==> config.mk <==
export PLATFORM = ihp-sg13g2
export DESIGN_NAME = branch_target_predictor
export DESIGN_NICKNAME = d
export VERILOG_FILES = /design/src/rtl/branch_target_predictor.sv
export SDC_FILE = /design/constraint.sdc
export NUM_CORES = 2
export LEC_CHECK = 0
export BUFFER_PORTS_ARGS = -buffer_cell sg13g2_buf_2
export CORE_ASPECT_RATIO = 1.2
export CORE_UTILIZATION = 60
export CTS_CLUSTER_SIZE = 7
export DETAILED_ROUTE_END_ITERATION = 16
export GPL_ROUTABILITY_DRIVEN = 0
export GPL_TIMING_DRIVEN = 0
export PLACE_DENSITY = 0.82
export SLEW_MARGIN = 40
export SYNTH_ARGS = -nofsm -noshare
export SYNTH_HDL_FRONTEND = slang
export SYNTH_SLANG_ARGS = --single-unit
export TNS_END_PERCENT = 30
==> constraint.sdc <==
create_clock -name clk -period 2.7 [get_ports clk]
set_clock_uncertainty 0.15 [all_clocks]
set_input_delay 0.405 -clock clk [delete_from_list [all_inputs] [get_ports clk]]
set_output_delay 0.405 -clock clk [all_outputs]
set_load 0.005 [all_outputs]
==> src/rtl/branch_target_predictor.sv <==
// Direct-mapped branch target buffer with saturating direction counters,
// trained by EX-stage resolved outcomes, plus lookup/hit/mispredict statistics.
module branch_target_predictor #(
  parameter int ADDR_WIDTH = 32,
  parameter int ENTRIES    = 16,
  parameter int CNT_WIDTH  = 2,
  parameter int STAT_WIDTH = 32
) (
  input  logic                  clk,
  input  logic                  rst_n,
  input  logic [ADDR_WIDTH-1:0] lookup_pc_i,
  input  logic                  lookup_en_i,
  output logic                  pred_taken_o,
  output logic [ADDR_WIDTH-1:0] pred_target_o,
  input  logic                  upd_valid_i,
  input  logic [ADDR_WIDTH-1:0] upd_pc_i,
  input  logic                  upd_is_jump_i,
  input  logic                  upd_taken_i,
  input  logic [ADDR_WIDTH-1:0] upd_target_i,
  input  logic                  upd_mispredict_i,
  output logic [STAT_WIDTH-1:0] stat_lookups_o,
  output logic [STAT_WIDTH-1:0] stat_hits_o,
  output logic [STAT_WIDTH-1:0] stat_mispred_o
);

  localparam int IDX_W = $clog2(ENTRIES);
  localparam int TAG_W = ADDR_WIDTH - IDX_W - 2;
  localparam logic [CNT_WIDTH-1:0] CNT_MAX  = '1;
  localparam logic [CNT_WIDTH-1:0] CNT_WEAK = CNT_WIDTH'(1) << (CNT_WIDTH - 1);

  logic                  valid_q  [ENTRIES];
  logic [TAG_W-1:0]      tag_q    [ENTRIES];
  logic [ADDR_WIDTH-1:0] target_q [ENTRIES];
  logic [CNT_WIDTH-1:0]  cnt_q    [ENTRIES];

  logic [IDX_W-1:0]     lk_idx;
  logic [TAG_W-1:0]     lk_tag;
  logic                 lk_hit;
  logic [IDX_W-1:0]     up_idx;
  logic [TAG_W-1:0]     up_tag;
  logic                 up_hit;
  logic                 up_taken;
  logic                 up_we;
  logic [CNT_WIDTH-1:0] up_cnt_cur;
  logic [CNT_WIDTH-1:0] up_cnt_nx;

  // Byte-offset bits of the PCs never select or tag an entry.
  logic unused_pc_bits;
  assign unused_pc_bits = ^{lookup_pc_i[1:0], upd_pc_i[1:0]};

  // Prediction is gated by rst_n so outputs are already 0 in the reset cycle.
  always_comb begin
    lk_idx        = lookup_pc_i[IDX_W+1:2];
    lk_tag        = lookup_pc_i[ADDR_WIDTH-1:IDX_W+2];
    lk_hit        = valid_q[lk_idx] && (tag_q[lk_idx] == lk_tag);
    pred_taken_o  = rst_n && lk_hit && cnt_q[lk_idx][CNT_WIDTH-1];
    pred_target_o = pred_taken_o ? target_q[lk_idx] : '0;
  end

  always_comb begin
    up_idx     = upd_pc_i[IDX_W+1:2];
    up_tag     = upd_pc_i[ADDR_WIDTH-1:IDX_W+2];
    up_hit     = valid_q[up_idx] && (tag_q[up_idx] == up_tag);
    up_taken   = upd_taken_i || upd_is_jump_i;
    up_cnt_cur = cnt_q[up_idx];
    up_cnt_nx  = up_cnt_cur;
    if (upd_is_jump_i) begin
      up_cnt_nx = CNT_MAX;
    end else if (upd_taken_i) begin
      if (!up_hit)
        up_cnt_nx = CNT_WEAK;
      else if (up_cnt_cur != CNT_MAX)
        up_cnt_nx = up_cnt_cur + CNT_WIDTH'(1);
    end else if (up_cnt_cur != '0) begin
      up_cnt_nx = up_cnt_cur - CNT_WIDTH'(1);
    end
    // Not-taken misses leave the table alone; everything else writes the entry.
    up_we = upd_valid_i && (up_hit || up_taken);
  end

  always_ff @(posedge clk) begin
    if (!rst_n) begin
      for (int unsigned i = 0; i < ENTRIES; i++) begin
        valid_q[i]  <= 1'b0;
        tag_q[i]    <= '0;
        target_q[i] <= '0;
        cnt_q[i]    <= '0;
      end
      stat_lookups_o <= '0;
      stat_hits_o    <= '0;
      stat_mispred_o <= '0;
    end else begin
      if (up_we) begin
        valid_q[up_idx] <= 1'b1;
        tag_q[up_idx]   <= up_tag;
        cnt_q[up_idx]   <= up_cnt_nx;
        if (up_taken)
          target_q[up_idx] <= upd_target_i;
      end
      if (lookup_en_i)
        stat_lookups_o <= stat_lookups_o + STAT_WIDTH'(1);
      if (lookup_en_i && pred_taken_o)
        stat_hits_o <= stat_hits_o + STAT_WIDTH'(1);
      if (upd_valid_i && upd_mispredict_i)
        stat_mispred_o <= stat_mispred_o + STAT_WIDTH'(1);
    end
  end

endmodule
After elaboration in Yosys (flattened, before gate mapping) --
Memory sizes are Yosys's and may differ from the RTL's. Index checks and enable logic that the tools add are counted.
Word-level totals: memories 4, logic and storage cells 55, bits in writable memories 976, register bits after elaboration 96, bits of input ports 103, output and inout port bits 129
Memories:
- target_q | words 16, bits a word 32, read ports 1, clocked after memory_dff 0, write ports 16, RTL line 33 | logic [ADDR_WIDTH-1:0] target_q [ENTRIES];
- tag_q | words 16, bits a word 26, read ports 2, clocked after memory_dff 0, write ports 16, RTL line 32 | logic [TAG_W-1:0] tag_q [ENTRIES];
- cnt_q | words 16, bits a word 2, read ports 2, clocked after memory_dff 0, write ports 16, RTL line 34 | logic [CNT_WIDTH-1:0] cnt_q [ENTRIES];
- valid_q | words 16, bits a word 1, read ports 2, clocked after memory_dff 0, write ports 16, RTL line 31 | logic valid_q [ENTRIES];
Cells by class: reductions and logical operators 14, eq/ne operators 3, muxes and demuxes 26, add/subtract/negate cells 5
Operator list (number):
- adder 32 x 1 -> 32 bit (second input constant) | 3
- two-way mux 32 bit | 2
- equality test 26 bit | 2
- OR reduction 32 bit | 1
- two-way mux 26 bit | 1
- OR reduction 26 bit | 1
- two-way mux 4 bit | 4
- two-way mux 1 bit | 13
- two-way mux 2 bit | 6
- logical AND 1 bit | 7
- adder 2 x 1 -> 2 bit (second input constant) | 1
- logical OR 1 bit | 2
- inequality test 2 bit (second input constant) | 1
- nonzero test 2 bit | 1
- OR reduction 2 bit | 1
- subtractor 2 x 1 -> 2 bit (second input constant) | 1
- OR reduction 1 bit | 1

Depth between registers and ports, before layout --
An unclocked memory read counts as a cell.
word-level depth 10, gate-level depth with buffers 18, mapped depth without buffers 10

Worst setup path after synthesis --
No wires, ideal clock.
path kind input-to-reg, start point in upd_pc_i[2], end point mem tag_q[1][19] in the netlist's numbering, required time 2.428 ns, setup time 0.122 ns, path slack 0.189 ns, stages 17, arrival 2.239 ns, cell sequence buf_8 -> buf_16 -> buf_8 -> mux2_1 -> mux4_1 -> xor2_1 -> nor3_1 -> a22oi_1 -> or4_1 -> buf_8 -> buf_16 -> nor4_2 -> a21o_2 -> buf_8 -> buf_16 -> buf_16 -> mux2_1
RTL lines:
- start, declared | RTL line 16 | input logic [ADDR_WIDTH-1:0] upd_pc_i,
- end, declared | RTL line 32

Worst setup path after layout --
start point in lookup_pc_i[4], end point out pred_target_o[1]
Between the ends: longest elaborated chain between the ends 6, elaborated cells on any way between the ends 9
RTL lines:
- start, declared | RTL line 11 | input logic [ADDR_WIDTH-1:0] lookup_pc_i,
- memory read (16 x 26 bit)
- equality test 26 bit | RTL line 55 | lk_hit = valid_q[lk_idx] && (tag_q[lk_idx] == lk_tag);
- logical AND 1 bit | RTL line 55
- logical AND 1 bit (2 in a row) | RTL line 56 | pred_taken_o = rst_n && lk_hit && cnt_q[lk_idx][CNT_WIDTH-1];
- two-way mux 32 bit * | RTL line 57 | pred_target_o = pred_taken_o ? target_q[lk_idx] : '0;
- end, declared | RTL line 14 | output logic [ADDR_WIDTH-1:0] pred_target_o,
Every way passes the cells marked *; elsewhere a longest branch is shown, timed or not.

==> impl_metrics.ini <==
[worst_setup_path]
rr_worst_depth = 19
critPathSlowestCell = nand3_1
rr_endpoint = stat_hits_o[17]
cp_data_required_time_ns = 2.14
cpPeakStageDelay_ns = 0.31
crit_top_cell = buf_8
path_cells = buf_8, buf_8, buf_8, buf_4, buf_8, mux4_1, xnor2_1, a21oi_1, nor2b_1, a21oi_1, nor3_1, nand3_1, buf_4, inv_4, buf_16, buf_1, buf_16, and2_2, buf_2
critPathCaptureType = output port
critPathLaunchType = primary input
crit_buf_inv = 11
r2r_slack_ns = -0.51
reg2reg_from = tag_q[0][6]
cp.arrival_ns = 2.90
crit_fanout = 8
crit_family = buffers and inverters
crit_type = primary input to output port

[clock_tree]
clk_latency_ns = 0.45
cts_max_level = 5
cts_tree = built
cts.sinks = 1072
clk_pin_slew_ns = 0.02
cts_buffer_depth = 4
numCtsBuffers = 203
cts_root_buf = buf_16

[timing]
post-route-min-period_ns = 3.46
tightestPinTransition_ns = 0.588
rsz0062_at_grt = yes
setup_slack_ns = -0.760
fmax_mhz = 289
finalSetupViolCount = 659
relSlewSlack_pct = 76.6
finalMaxSlewViolations = 0
drv_fanout = 2
final_hold_viol_count = 0
fin_crit_sh_pct = 128
whs_ns = 0.0571

[placement]
dp_hpwl_um = 252000
placed_area_sq_mm = 0.122
portBuffers = 160
place_ws_ns = -3.52

[routing]
vias = 54800
final_antenna_net_count = 0
first_iter_violations = 6726
wire_per_inst_um = 45.9
drtPass1Iterations = 5
wl_um = 346000
viasPerCell = 7.27
drc_errors = 0

[global_route]
antenna_found_initial = 4
grt_usage_pct = 19.7
grt_max_degree = 17
grt_pass1_wl_um = 462000
grt_overflow = 0
grt_pass1_vias = 50000

[synthesis]
synth.cell_area_sq_mm = 0.110
yosysMostFrequentCell = nand2_1
ys_top_cells_by_area = dfrbpq_1 48%, mux4_1 13%, mux2_1 10%, nand2_1 7.4%, o21ai_1 4.7%
synth_cells = 5496
yosysTopAreaCellShare_pct = 47.9
synth_commonest_cells = 1113 x nand2_1, 1072 x dfrbpq_1, 612 x mux2_1
yosysWarnings = 1
synth_seq_cells = 1072
syn_area_per_cell_sq_um = 19.9
synth_cell_types = 40
yosysTopAreaCell = dfrbpq_1
yosysSeqAreaShare_pct = 47.9
synth_ff_type = dfrbpq_1

[min_path]
holdPathEnd = tag_q[10][16]
min_from = upd_pc_i[22]
min_path_type = primary input to flop
hold_path_depth = 2

[power]
p_leak_nw = 3940
vdd_drop_max_mv = 8.78
power_density_mw_per_mm2 = 300

[floorplanning]
nWellTaps = 0
core_area_sq_mm = 0.181
io_pins = 232
fp.dieH_um = 503
num_rows = 123
start_util_pct = 60.5
fp.dieW_um = 425
dieArea_sq_mm = 0.214

[layout]
fill_cells = 6441
fin_area_sq_mm = 0.138
drive_gt1_share_pct = 12.3
area_growth_pct = 26.3
nets = 7639

[outcome]
violations = fanout limit, setup timing
status = finished, violations left

[run]
maxCapViolations = 0
## worst register-to-register path: cells and delay by family (launching register included)
family          cells  stage delay (ns)
flops               1             0.21
compound gates      1             0.20
mux                 3             0.61
xor+xnor            1             0.13
buf+inv            10             0.95
simple gates        4             0.87
## routing by layer
layer	wire length (um)	part of all wire (%)	vias up	global-route usage [%]
Metal2	154000	44	25800	49.0
Metal5	3240	0.94	-	0.115
Metal4	69200	20	478	8.34
Metal1	-	-	23300	-
Metal3	120000	35	5270	24.6
## flip-flops by register name, summed over array words and instances (netlist names)
signal          cells
cnt_q              32
stat_hits_o        32
stat_lookups_o     32
stat_mispred_o     32
tag_q             416
target_q          512
valid_q            16
## where the power goes
group	total, W	internal, W	switching [W]
clock	0.0168	0.0113	0.00548
sequential	0.0218	0.0217	0.0000778
combinational	0.00285	0.00128	0.00157
## cell type report
cell class / instances / area (sq um) / share of cell area (%)
diodes: 3 / 16.3 / 0.0118
clock inverters: 1 / 5.44 / 0.00393
inverters: 42 / 247 / 0.178
plain buffers: 602 / 8010 / 5.79
flip-flops and latches: 1072 / 52500 / 38.0
tie cells: 1072 / 7780 / 5.62
multi-input cells: 3764 / 49800 / 36.0
repair buffers: 779 / 10400 / 7.55
clock buffers: 210 / 9530 / 6.89
## cells in the final DEF, fill, tap and decap left out, drive strengths merged, types with 15 or more instances in the layout
cell type and count:
buf 1583, a21oi 29, nor4 31, a22oi 19
a21o 35, o21ai 563, nand4 29, and2 510
inv 43, nor3 26, xor2 47, nor2b 15
nand2b 42, nand2 1115, tiehi 1072, mux4 369
dfrbpq 1072, nor2 126, mux2 612, nand3 74
xnor2 62
## through the flow
step | power (W) | TNS [ns] | utilization (%) | cells
after floorplan | 0.0235 | 0 | - | 6567
after global placement | 0.0241 | -324.77 | 65.5 | 6727
after detailed placement | 0.0244 | -1787.76 | 67.5 | 7204
after CTS | 0.0410 | -117.13 | 75.6 | 7526
after global routing | 0.0420 | -119.10 | 76.3 | 7544
final | 0.0415 | -152.48 | 76.3 | 7545
## cells by family after synthesis
group / synth area share [%]
buffers and inverters: 6.81
DFF: 47.9
muxes: 23.0
other: 0.00662
AOI/OAI and AO/OA: 5.59
and+or+nand+nor: 15.2
xor gates and xnor gates: 1.44
## worst max-delay path by stage
stage,from,to,depth (start not counted)
2_1_floorplan,upd_pc_i[2],tag_q[1][19],17
3_3_place_gp,lookup_pc_i[3],pred_target_o[21],16
3_5_place_dp,lookup_pc_i[3],pred_target_o[21],22
4_1_cts,lookup_pc_i[3],pred_target_o[21],22
5_1_grt,tag_q[5][2],pred_target_o[21],14
6_report,lookup_pc_i[4],pred_target_o[1],19
## repair_timing
| action | 4_1_cts | 5_1_grt |
|---|---|---|
| gates resized for setup | 505 | 134 |
| gates cloned | 0 | 0 |
| setup endpoints to repair | 935 | 792 |
| setup buffers | 113 | 36 |
| pin swaps | 85 | 34 |
| hold buffers | 8 | 0 |
| endpoints found under the hold margin | 10 | 0 |
Power figures use the tool's default switching activity.
